### config.mk
export PLATFORM = asap7
export DESIGN_NAME = i2s_tx_slave
export DESIGN_NICKNAME = d
export VERILOG_FILES = /design/src/rtl/i2s_tx_slave.sv
export SDC_FILE = /design/constraint.sdc
export NUM_CORES = 1
export LEC_CHECK = 0
export ABC_AREA = 1
export BUFFER_PORTS_ARGS = -buffer_cell BUFx2_ASAP7_75t_R
export CAP_MARGIN = 20
export CORE_MARGIN = 1
export CORE_UTILIZATION = 40
export CORNER = WC
export DETAILED_ROUTE_END_ITERATION = 10
export SLEW_MARGIN = 10
export SYNTH_ARGS = -nofsm -noshare
export SYNTH_HDL_FRONTEND = slang
export SYNTH_SLANG_ARGS = --single-unit
### constraint.sdc
# times in ps, capacitances in fF
create_clock -name clk_i -period 580 [get_ports clk_i]
set_input_delay 116 -clock clk_i [delete_from_list [all_inputs] [get_ports clk_i]]
set_output_delay 116 -clock clk_i [all_outputs]
set_load 3 [all_outputs]
### src/rtl/i2s_tx_slave.sv
`default_nettype none
// ============================================================================
//  Module      : i2s_tx_slave
//  Description : Slave-mode I2S transmitter following an external ws/sck pair,
//                fed with stereo frames through a small valid/ready frame FIFO.
//  Revision    : 1.0 - initial release
// ============================================================================
module i2s_tx_slave #(
    parameter int SAMPLE_W   = 24,
    parameter int FIFO_DEPTH = 4
) (
    input  logic                          clk_i,
    input  logic                          rst_i,
    input  logic                          en,
    input  logic                          ws,
    input  logic                          sck,
    output logic                          sdi,
    input  logic                          s_valid,
    output logic                          s_ready,
    input  logic [SAMPLE_W-1:0]           s_left,
    input  logic [SAMPLE_W-1:0]           s_right,
    output logic [$clog2(FIFO_DEPTH):0]   fifo_level,
    output logic                          underrun
);

    localparam int                 c_PTR_W   = $clog2(FIFO_DEPTH);
    localparam int                 c_LVL_W   = c_PTR_W + 1;
    localparam logic [c_LVL_W-1:0] c_FULL    = c_LVL_W'(FIFO_DEPTH);
    localparam logic [c_LVL_W-1:0] c_LVL_ONE = c_LVL_W'(1);
    localparam logic [c_PTR_W-1:0] c_PTR_ONE = c_PTR_W'(1);

    logic                r_ws_s1, r_ws_s2, r_ws_last;
    logic                r_sck_s1, r_sck_s2, r_sck_prev;
    logic                r_active;
    logic                r_sdi;
    logic                r_underrun;
    logic [SAMPLE_W-1:0] r_shreg;
    logic [SAMPLE_W-1:0] r_held_right;
    logic [c_PTR_W-1:0]  r_wr_ptr, r_rd_ptr;
    logic [c_LVL_W-1:0]  r_level;
    logic [SAMPLE_W-1:0] r_fifo_l [FIFO_DEPTH];
    logic [SAMPLE_W-1:0] r_fifo_r [FIFO_DEPTH];

    logic w_fall, w_boundary, w_frame_start, w_empty, w_push, w_pop;

    assign w_fall        = r_sck_prev & ~r_sck_s2;
    assign w_boundary    = w_fall & (r_ws_s2 != r_ws_last);
    assign w_frame_start = w_boundary & ~r_ws_s2;
    assign w_empty       = (r_level == '0);
    assign w_pop         = w_frame_start & en & ~w_empty;
    assign w_push        = s_valid & s_ready;

    assign s_ready    = (r_level != c_FULL);
    assign fifo_level = r_level;
    assign sdi        = r_sdi;
    assign underrun   = r_underrun;

    // Serial side: synchronisers, falling-edge detect, shifter and word loading
    always_ff @(posedge clk_i or posedge rst_i) begin
        if (rst_i) begin
            r_ws_s1      <= 1'b0;
            r_ws_s2      <= 1'b0;
            r_ws_last    <= 1'b0;
            r_sck_s1     <= 1'b0;
            r_sck_s2     <= 1'b0;
            r_sck_prev   <= 1'b0;
            r_active     <= 1'b0;
            r_sdi        <= 1'b0;
            r_underrun   <= 1'b0;
            r_shreg      <= '0;
            r_held_right <= '0;
        end else begin
            r_ws_s1    <= ws;
            r_ws_s2    <= r_ws_s1;
            r_sck_s1   <= sck;
            r_sck_s2   <= r_sck_s1;
            r_sck_prev <= r_sck_s2;
            r_underrun <= 1'b0;
            if (w_fall) begin
                r_sdi     <= r_shreg[SAMPLE_W-1];
                r_ws_last <= r_ws_s2;
                if (w_frame_start) begin
                    r_active <= en;
                    if (en && !w_empty) begin
                        r_shreg      <= r_fifo_l[r_rd_ptr];
                        r_held_right <= r_fifo_r[r_rd_ptr];
                    end else begin
                        r_shreg      <= '0;
                        r_held_right <= '0;
                        r_underrun   <= en;
                    end
                end else if (w_boundary) begin
                    r_shreg <= r_active ? r_held_right : '0;
                end else begin
                    r_shreg <= r_shreg << 1;
                end
            end
        end
    end

    // Frame FIFO control; a pop that sees empty leaves a same-cycle push stored
    always_ff @(posedge clk_i or posedge rst_i) begin
        if (rst_i) begin
            r_wr_ptr <= '0;
            r_rd_ptr <= '0;
            r_level  <= '0;
        end else begin
            if (w_push) begin
                r_wr_ptr <= r_wr_ptr + c_PTR_ONE;
            end
            if (w_pop) begin
                r_rd_ptr <= r_rd_ptr + c_PTR_ONE;
            end
            if (w_push && !w_pop) begin
                r_level <= r_level + c_LVL_ONE;
            end else if (!w_push && w_pop) begin
                r_level <= r_level - c_LVL_ONE;
            end
        end
    end

    always_ff @(posedge clk_i) begin
        if (w_push) begin
            r_fifo_l[r_wr_ptr] <= s_left;
            r_fifo_r[r_wr_ptr] <= s_right;
        end
    end

endmodule
`default_nettype wire

==> flow_metrics.py, run 1 <==
metrics = {
    "clocking": {
        "clockBufferDepth": 3,
        "cts.clk_slew.worst_paths_ps": 22,
        "cts_buffers": 34,
        "clkSinkCount": 256,
        "cts_tree": "built",
        "h-tree-depth": 2,
        "postCtsSetupRepairBufs": 0,
        "cts_resized": 0,
        "clk_latency_ps": 143,
        "hold_buffers": 4,
        "cts_root_buffer": "BUFx4",
    },
    "detailed_routing": {
        "drt_drc_violations_left": 0,
        "wl_m4_um": 254,
        "drt-wirelength-per-cell_um": 2.222,
        "m2_length_um": 1385,
        "via_count": 10460,
        "viasPerCell": 7.064,
        "drt-initial-drc-count": 201,
        "drt_wl_total_um": 3291,
        "first_pass_iters": 4,
        "wl_m3_um": 1537,
        "antenna_left": 0,
    },
    "yosys": {
        "yosys_register_bits": 256,
        "yosysTopAreaCell": "DFFHQNx1",
        "synth_top_area_share_pct": 33.03,
        "yosys-top-cells-area": "DFFHQNx1, AO21x1, DFFASRHQNx1, NOR2x1, AO21x2",
        "synth.distinct_cells": 27,
        "ys_warn_count": 1,
        "syn_area_per_cell_um2": 0.1401,
        "syn_inst": 1210,
        "synth_area_um2": 169.5,
        "seq_area_frac_synth_pct": 47.34,
    },
    "sta": {
        "tightest_slew_ps": 219.2,
        "hold_violations": 0,
        "setup_viol": 0,
        "relSlewSlack_pct": 31.50,
        "rsz0062_at_grt": "no",
        "slew_violations": 0,
        "fin_ws_ps": 75.82,
        "max_freq_mhz": 1983,
        "fin_crit_sh_pct": 86.93,
        "skew_ps": 11.57,
        "fin_crit_ps": 504.2,
        "setup_tns_ps": 0,
    },
    "grt": {
        "grt_pass1_wl_um": 5166,
        "grtUsageTotal_pct": 7.874,
        "grt_pass1_vias": 9730,
        "grt_max_degree": 74,
        "grt_overflow": 0,
    },
    "setup_path": {
        "crit_type": "reg2out",
        "worstPathRequired_ps": 464,
        "cp_slowest_cell": "DFFASRHQNx1",
        "cp.buffers_inverters": 1,
        "path_delay_family": "flip-flops",
        "reg2reg_from": "fifo_level[1]$_DFFE_PP0P_",
        "rr_endpoint": "r_fifo_r[0][17]$_DFFE_PP_",
        "r2r_cells": 7,
        "slowest_delay_ps": 128,
        "startpoint_type": "flop",
        "r2r_slack_ps": 100,
        "worstPathCellList": "AND2x2 -> NAND2x1 -> BUFx2",
        "cp_data_arrival_time_ps": 388,
        "cp-end-kind": "output pin",
        "worstPathMaxFanout": 5,
    },
    "finish": {
        "layout_common_cells": "AO21x1, NOR2x1, DFFHQNx1, AO21x2, BUFx2",
        "final_common_cell": "AO21x1",
        "fin_nets": 1360,
        "num-fill-cells": 2043,
        "fin_cells": 1481,
        "drive_gt1_share_pct": 23.07,
        "syn_to_final_growth_pct": 7.165,
        "num_antenna_cells": 0,
    },
    "placed_design": {
        "dp_slack_ps": 116.9,
        "port_buffers": 59,
        "gp_congestion": 0.5391,
        "hpwl_um": 1998,
        "dpl.cell_count": 1414,
    },
    "pwr": {
        "power_mw": 2.024,
        "leakage_nw": 1896,
        "power.density_mw_per_mm2": 11140,
        "peakVddDrop_mv": 2.883,
    },
    "min_path": {
        "hold_start": "s_right[5]",
        "whs_path_depth": 2,
        "whs_endpoint": "r_fifo_r[2][5]$_DFFE_PP_",
        "hp-class": "in2reg",
    },
    "die": {
        "initial_core_util_pct": 40.79,
        "io_pins": 60,
        "die_h_um": 22.59,
        "row_count": 75,
        "die_w_um": 22.59,
        "die_area_um2": 510.1,
        "core_area_um2": 415.5,
    },
    "outcome": {
        "status": "completed",
    },
    "run": {
        "cap_viol_max_count": 0,
    },
}
[per-stage QoR]
step / instance area [um^2] / hold slack, ps / util, %
finish: 181.7 / 13.59 / 43.72
global placement: 172.2 / 70.03 / 41.44
detailed placement: 172.2 / 67.97 / 41.44
global route: 181.7 / 0.09409 / 43.72
CTS: 181.5 / 3.713 / 43.68
floorplan: 172.3 / 67.23 / -
[routing by layer]
layer | vias up | part of all wire, % | GRT usage (%)
M4 | 96 | 7.7 | 2.261
M3 | 435 | 47 | 15.30
M2 | 5760 | 42 | 18.91
M6 | 0 | 0 | 0
M1 | 4171 | - | -
M7 | - | 0 | 0
M5 | 0 | 3.4 | 2.142
[power breakdown]
part | internal, mW | total [mW] | switching, mW
combinational | 0.422 | 0.785 | 0.362
clock | 0.225 | 0.372 | 0.147
sequential | 0.745 | 0.866 | 0.121
total | 1.39 | 2.02 | 0.631
[sequential cells by signal (all words and copies together), names as in the netlist, 2 cells and up]
name	count
r_shreg	24
r_fifo_r	96
fifo_level	3
r_fifo_l	96
r_rd_ptr	2
r_wr_ptr	2
r_held_right	24
[Yosys cell counts (all sizes together)]
| cell type | number |
|---|---|
| NOR2 | 250 |
| BUF | 93 |
| AND2 | 3 |
| DFFASRHQN | 64 |
| OAI21 | 4 |
| AOI21 | 49 |
| TIEHI | 1 |
| NAND2 | 34 |
| AND3 | 4 |
| AND4 | 1 |
| NOR3 | 1 |
| OA21 | 1 |
| DFFHQN | 192 |
| OR3 | 2 |
| AO21 | 459 |
| INV | 43 |
| NAND3 | 3 |
| XOR2 | 5 |
| AOI22 | 1 |
[worst reg2reg max path, delay by kind of cell (launching register included)]
kind / cells / stage delay (ps)
simple gates: 3 / 174
buf+inv: 2 / 96
compound gates: 2 / 75
flops: 1 / 128
[cell families (layout without fill, tap and decap cells)]
| kind of cell | after synthesis | after routing | synth area share, % |
|---|---|---|---|
| compound gates | 514 | 514 | 28.69 |
| other cells | 1 | 64 | 0.02580 |
| buf+inv | 136 | 194 | 7.879 |
| xor+xnor | 5 | 5 | 0.4731 |
| simple gates | 298 | 298 | 15.59 |
| flops | 256 | 256 | 47.34 |
[area by class of cell]
class                   count  area, um^2  share of cell area (%)
flip-flops and latches    256       80.25                   44.18
clock buffers              61       9.025                   4.968
multi-input cells         817       75.86                   41.76
well taps                 150       4.374                   2.408
inverters                  43       2.027                   1.116
tie cells                  64       2.799                   1.541
repair buffers             90       7.319                   4.029
[worst max path at each step]
stage / startpoint / end / slack [ps] / cells past startpoint
after detailed placement: fifo_level[0]$_DFFE_PP0P_ / r_fifo_l[2][9]$_DFFE_PP_ / 117 / 7
after floorplan: fifo_level[1]$_DFFE_PP0P_ / r_fifo_l[2][0]$_DFFE_PP_ / 135 / 8
after CTS: fifo_level[1]$_DFFE_PP0P_ / s_ready / 68 / 3
after global placement: fifo_level[0]$_DFFE_PP0P_ / r_fifo_r[0][19]$_DFFE_PP_ / 124 / 7
final: fifo_level[1]$_DFFE_PP0P_ / s_ready / 76 / 3
after global routing: fifo_level[1]$_DFFE_PP0P_ / s_ready / 57 / 3
No activity file was read; power rests on OpenSTA's default activity.
==> run 2: changes to the inputs <==
--- a/config.mk
+++ b/config.mk
@@ -8,8 +8,8 @@
 export ABC_AREA = 1
 export BUFFER_PORTS_ARGS = -buffer_cell BUFx2_ASAP7_75t_R
 export CAP_MARGIN = 20
-export CORE_MARGIN = 1
-export CORE_UTILIZATION = 40
+export CORE_ASPECT_RATIO = 2
+export CORE_UTILIZATION = 25
 export CORNER = WC
 export DETAILED_ROUTE_END_ITERATION = 10
 export SLEW_MARGIN = 10
==> run 2 against run 1 <==
Net effect: non-clock buffer count down 3; largest cell class unchanged; critical path depth increased by 4; sequential share of layout area down 0.096 points.
==> flow_metrics.py, run 2 (synthesis gave the netlist of run 1 again) <==
metrics = {
    "min_path": {
        "whs_path_depth": 2,
        "hp-class": "in2reg",
    },
    "setup_path": {
        "r2r_cells": 7,
        "startpoint_type": "flop",
        "worstPathMaxFanout": 64,
        "cp_data_arrival_time_ps": 617,
        "cp-end-kind": "flop",
        "r2r_slack_ps": 70,
        "crit_type": "reg2reg",
        "worstPathRequired_ps": 687,
    },
    "die": {
        "core_area_um2": 674.2,
        "initial_core_util_pct": 25.14,
        "die_area_um2": 792.5,
        "io_pins": 60,
        "die_w_um": 20.41,
        "die_h_um": 38.82,
        "row_count": 136,
    },
    "clocking": {
        "clk_latency_ps": 120,
        "clkSinkCount": 256,
        "cts.clk_slew.worst_paths_ps": 22,
        "cts_resized": 0,
        "cts_buffers": 16,
        "cts_root_buffer": "BUFx8",
        "cts_tree": "built",
        "h-tree-depth": 1,
        "clockBufferDepth": 3,
    },
    "finish": {
        "fin_nets": 1339,
        "reg_top3": "r_fifo_l: 96 flops, r_fifo_r: 96 flops",
        "syn_to_final_growth_pct": 7.397,
        "multi_input_area_um2": 75.86,
        "drive_gt1_share_pct": 20.85,
        "final_common_cell": "AO21x1",
        "regArea_um2": 80.25,
        "fin_area_um2": 182.0,
        "fin_cells": 1567,
        "num_antenna_cells": 0,
        "num-fill-cells": 2884,
        "layout_common_cells": "AO21x1, NOR2x1, DFFHQNx1, AO21x2, BUFx2",
    },
    "pwr": {
        "pwr-share-seq_pct": 44.5,
        "power.density_mw_per_mm2": 10710,
        "peakVddDrop_mv": 2.874,
        "p_comb_share_pct": 40.0,
        "p_int_mw": 1.328,
        "power_switching_mw": 0.6195,
        "switching_share_pct": 31.79,
        "clkPwrFrac_pct": 15.6,
        "leakage_nw": 1854,
    },
    "sta": {
        "relSlewSlack_pct": 23.89,
        "tightest_slew_ps": 243.5,
        "skew_ps": 10.14,
        "setup_tns_ps": 0,
        "setup_viol": 0,
        "fin_crit_ps": 509.7,
        "max_freq_mhz": 1962,
        "slew_violations": 0,
        "whs_ps": 24.39,
        "hold_violations": 0,
        "rsz0062_at_grt": "no",
        "fin_crit_sh_pct": 87.88,
    },
    "detailed_routing": {
        "drt_drc_violations_left": 0,
        "antenna_left": 0,
        "via_count": 10230,
        "m2_length_um": 1509,
        "viasPerCell": 6.530,
        "drt-initial-drc-count": 180,
        "drt_wl_total_um": 3241,
        "first_pass_iters": 4,
        "wl_m3_um": 1456,
        "drt-wirelength-per-cell_um": 2.068,
        "wl_m4_um": 235,
        "highest_layer": "M5",
    },
    "run": {
        "cap_viol_max_count": 0,
    },
    "grt": {
        "grtUsageTotal_pct": 4.808,
        "grt_pass1_vias": 9272,
        "grt_max_degree": 74,
        "grt_pass1_wl_um": 4977,
        "grt_overflow": 0,
    },
    "placed_design": {
        "place_area_um2": 175.8,
        "hpwl_um": 1988,
        "dpl.cell_count": 1537,
        "port_buffers": 59,
        "gp_congestion": 0.5249,
    },
    "outcome": {
        "status": "completed",
    },
}
run 2: cell count changes in the layout (fill, tap and decap cells not counted), sizes merged:
cell	change
INV	+4
BUF	-40
run 2: through the flow:
step	power, mW	setup slack (ps)	util [%]
3_3_place_gp	1.654	98.35	26.08
5_1_grt	2.020	51.04	27.00
6_report	1.949	70.28	27.00
2_1_floorplan	1.622	134.8	-
3_5_place_dp	1.659	92.65	26.08
4_1_cts	1.958	83.31	27.00
run 2: area by class of cell:
cell class | count | area share, %
timing repair buffer | 87 | 3.916
sequential | 256 | 44.08
clock inverter | 4 | 0.1442
inverter | 43 | 1.113
tie | 64 | 1.538
tap | 272 | 4.357
clock buffer | 24 | 3.180
multi-input combinational | 817 | 41.67
run 2: worst max-delay path: stages, from the launching register on:
cell and delay (ps):
DFFASRHQNx1 129, NAND2x2 45, OAI21x1 30, INVx3 21, AND3x1 43, BUFx5 87, NOR2x1 47, AO21x2 46
run 2: final timing paths:
check                                             to                 startpoint
setup / recovery           r_fifo_l[3][21]$_DFFE_PP_  fifo_level[1]$_DFFE_PP0P_
hold / removal                    r_sck_s1$_DFF_PP0_                        sck
setup reg to reg           r_fifo_l[3][21]$_DFFE_PP_  fifo_level[1]$_DFFE_PP0P_
hold reg to reg                    r_ws_s2$_DFF_PP0_          r_ws_s1$_DFF_PP0_
max in group asynchronous    r_shreg[20]$_DFFE_PP0P_                      rst_i
min in group asynchronous         underrun$_DFF_PP0_                      rst_i
run 2: per-layer routing:
layer / vias up / global-route usage [%]
M5: 0 / 0.5969
M6: 0 / 0
M1: 4114 / -
M4: 26 / 1.164
M7: - / 0
M3: 401 / 9.058
M2: 5691 / 12.72
run 2: power groups by stage:
stage,sequential [mW],clock [mW],combinational (mW)
final,0.867,0.303,0.779
after global routing,0.877,0.320,0.822
after CTS,0.867,0.308,0.783
after detailed placement,0.878,0,0.781
after global placement,0.879,0,0.775
after floorplan,0.866,0,0.757
run 2: what timing repair did:
action / 4_1_cts / 5_1_grt
endpoints found under the setup margin: 0 / 0
hold buffers: 2 / 0
endpoints found under the hold margin: 2 / 0
setup buffers: 0 / 0
==> run 3: changes to the inputs <==
--- a/config.mk
+++ b/config.mk
@@ -11,6 +11,7 @@
 export CORE_ASPECT_RATIO = 2
 export CORE_UTILIZATION = 25
 export CORNER = WC
+export CTS_BUF_LIST = BUFx4_ASAP7_75t_R BUFx8_ASAP7_75t_R
 export DETAILED_ROUTE_END_ITERATION = 10
 export SLEW_MARGIN = 10
 export SYNTH_ARGS = -nofsm -noshare
==> run 3 against run 2 <==
Net effect: combinational power about the same; core utilization increased by 0.40 points; clock power rose by 20%; via count is 2.0% higher; first-iteration DRC count is 16% higher; sequential cell count did not move; cell count grew 2.0%; register-to-register slack about the same; clock-buffer cell count up 33; sequential power hardly changed.
==> flow_metrics.py, run 3 (synthesis gave the netlist of run 1 again) <==
metrics = {
    "finish": {
        "final_common_cell": "AO21x1",
        "syn_to_final_growth_pct": 8.980,
        "reg_top3": "r_fifo_l: 96 flops, r_fifo_r: 96 flops",
        "drive_gt1_share_pct": 22.78,
        "layout_common_cells": "AO21x1, NOR2x1, DFFHQNx1, AO21x2, BUFx2",
        "num-fill-cells": 2907,
        "num_antenna_cells": 0,
        "fin_nets": 1357,
    },
    "die": {
        "core_area_um2": 674.2,
        "io_pins": 60,
        "die_h_um": 38.82,
        "row_count": 136,
        "die_w_um": 20.41,
        "initial_core_util_pct": 25.14,
        "die_area_um2": 792.5,
    },
    "pwr": {
        "peakVddDrop_mv": 2.263,
        "leakage_nw": 1888,
        "power_mw": 2.010,
        "power.density_mw_per_mm2": 10880,
    },
    "detailed_routing": {
        "via_count": 10430,
        "drt_wl_total_um": 3282,
        "viasPerCell": 6.528,
        "drt-initial-drc-count": 208,
        "antenna_left": 0,
        "drt_drc_violations_left": 0,
        "first_pass_iters": 4,
        "drt-wirelength-per-cell_um": 2.054,
    },
    "sta": {
        "tightest_slew_ps": 253.5,
        "fin_crit_ps": 509.1,
        "hold_violations": 0,
        "slew_violations": 0,
        "max_freq_mhz": 1964,
        "relSlewSlack_pct": 20.78,
        "rsz0062_at_grt": "no",
        "setup_tns_ps": 0,
        "setup_viol": 0,
        "fin_crit_sh_pct": 87.78,
        "skew_ps": 6.838,
    },
    "setup_path": {
        "startpoint_type": "flop",
        "worstPathRequired_ps": 684,
        "r2r_slack_ps": 71,
        "cp_data_arrival_time_ps": 613,
        "r2r_cells": 7,
        "crit_type": "reg2reg",
        "reg2reg_from": "fifo_level[1]$_DFFE_PP0P_",
        "worstPathMaxFanout": 64,
        "crit_end": "r_fifo_l[3][21]$_DFFE_PP_",
        "cp-end-kind": "flop",
        "rr_endpoint": "r_fifo_l[3][21]$_DFFE_PP_",
        "crit_path_start": "fifo_level[1]$_DFFE_PP0P_",
    },
    "clocking": {
        "clk_latency_ps": 114,
        "postCtsSetupRepairBufs": 0,
        "cts_tree": "built",
        "cts_buffers": 34,
        "cts_root_buffer": "BUFx8",
        "clkSinkCount": 256,
        "clockBufferDepth": 3,
        "cts.clk_slew.worst_paths_ps": 22,
        "h-tree-depth": 2,
    },
    "outcome": {
        "status": "completed",
    },
    "grt": {
        "grtUsageTotal_pct": 4.912,
        "grt_max_degree": 74,
        "grt_pass1_wl_um": 5043,
        "grt_overflow": 0,
        "grt_pass1_vias": 9400,
    },
    "placed_design": {
        "port_buffers": 59,
        "gp_congestion": 0.5249,
        "hpwl_um": 1988,
    },
    "min_path": {
        "hp-class": "in2reg",
    },
    "run": {
        "cap_viol_max_count": 0,
    },
}
-- run 3: changes by cell type in the layout (fill, tap and decap cells not counted), moves of 3 or more --
cell | before | now
BUFx8 | 3 | 38
BUFx4 | 0 | 19
BUFx16f | 14 | 0
BUFx2 | 72 | 69
BUFx4f | 3 | 0
-- run 3: final cells by class --
class	instances	area, um^2	share of cell area (%)
Multi-Input combinational cell	817	75.86	41.07
Sequential cell	256	80.25	43.44
Clock buffer	57	8.588	4.649
Inverter	43	2.027	1.097
Clock inverter	2	0.1458	0.07893
Tap cell	272	7.932	4.294
Timing Repair Buffer	87	7.130	3.860
Tie cell	64	2.799	1.515
-- run 3: critical path, cell delays in order (launching register included) --
cell and delay, ps:
DFFASRHQNx1 128, NAND2x2 45, OAI21x1 30, INVx3 21, AND3x1 43, BUFx5 83, NOR2x1 48, AO21x2 46
-- run 3: timing repair --
item / 4_1_cts / 5_1_grt
hold buffers: 2 / 0
gates resized for setup: 0 / 0
hold endpoints to repair: 2 / 0
-- run 3: per-layer routing --
metal / GRT usage, % / routed length (um) / up-vias
M7: 0 / 0 / -
M6: 0 / 0 / 0
M5: 0.9028 / 59 / 0
M4: 1.448 / 246 / 48
M3: 9.039 / 1460 / 444
M2: 12.76 / 1516 / 5777
M1: - / - / 4163
-- run 3: how the worst min path moves through the flow --
stage	startpoint	end	slack, ps	cells past startpoint
6_report	sck	r_sck_s1$_DFF_PP0_	29	2
5_1_grt	sck	r_sck_s1$_DFF_PP0_	23	2
4_1_cts	sck	r_sck_s1$_DFF_PP0_	25	2
3_5_place_dp	r_ws_s1$_DFF_PP0_	r_ws_s2$_DFF_PP0_	69	1
3_3_place_gp	r_ws_s1$_DFF_PP0_	r_ws_s2$_DFF_PP0_	69	1
2_1_floorplan	r_sck_s1$_DFF_PP0_	r_sck_s2$_DFF_PP0_	67	1
-- run 3: power by group --
group | total (mW) | switching (mW) | internal (mW) | leakage [nW]
Clock | 0.364 | 0.145 | 0.219 | 159
Combinational | 0.780 | 0.357 | 0.422 | 999
Sequential | 0.867 | 0.121 | 0.745 | 730
-- run 3: metrics by stage --
step	hold WS (ps)	util, %	cells	area [um^2]	setup slack (ps)
5_1_grt	23.13	27.40	1598	184.7	54.88
2_1_floorplan	67.23	-	1273	172.3	134.8
4_1_cts	25.12	27.40	1598	184.7	86.47
3_3_place_gp	69.01	26.08	1537	175.8	98.35
3_5_place_dp	68.83	26.08	1537	175.8	92.65
6_report	28.69	27.40	1598	184.7	70.87
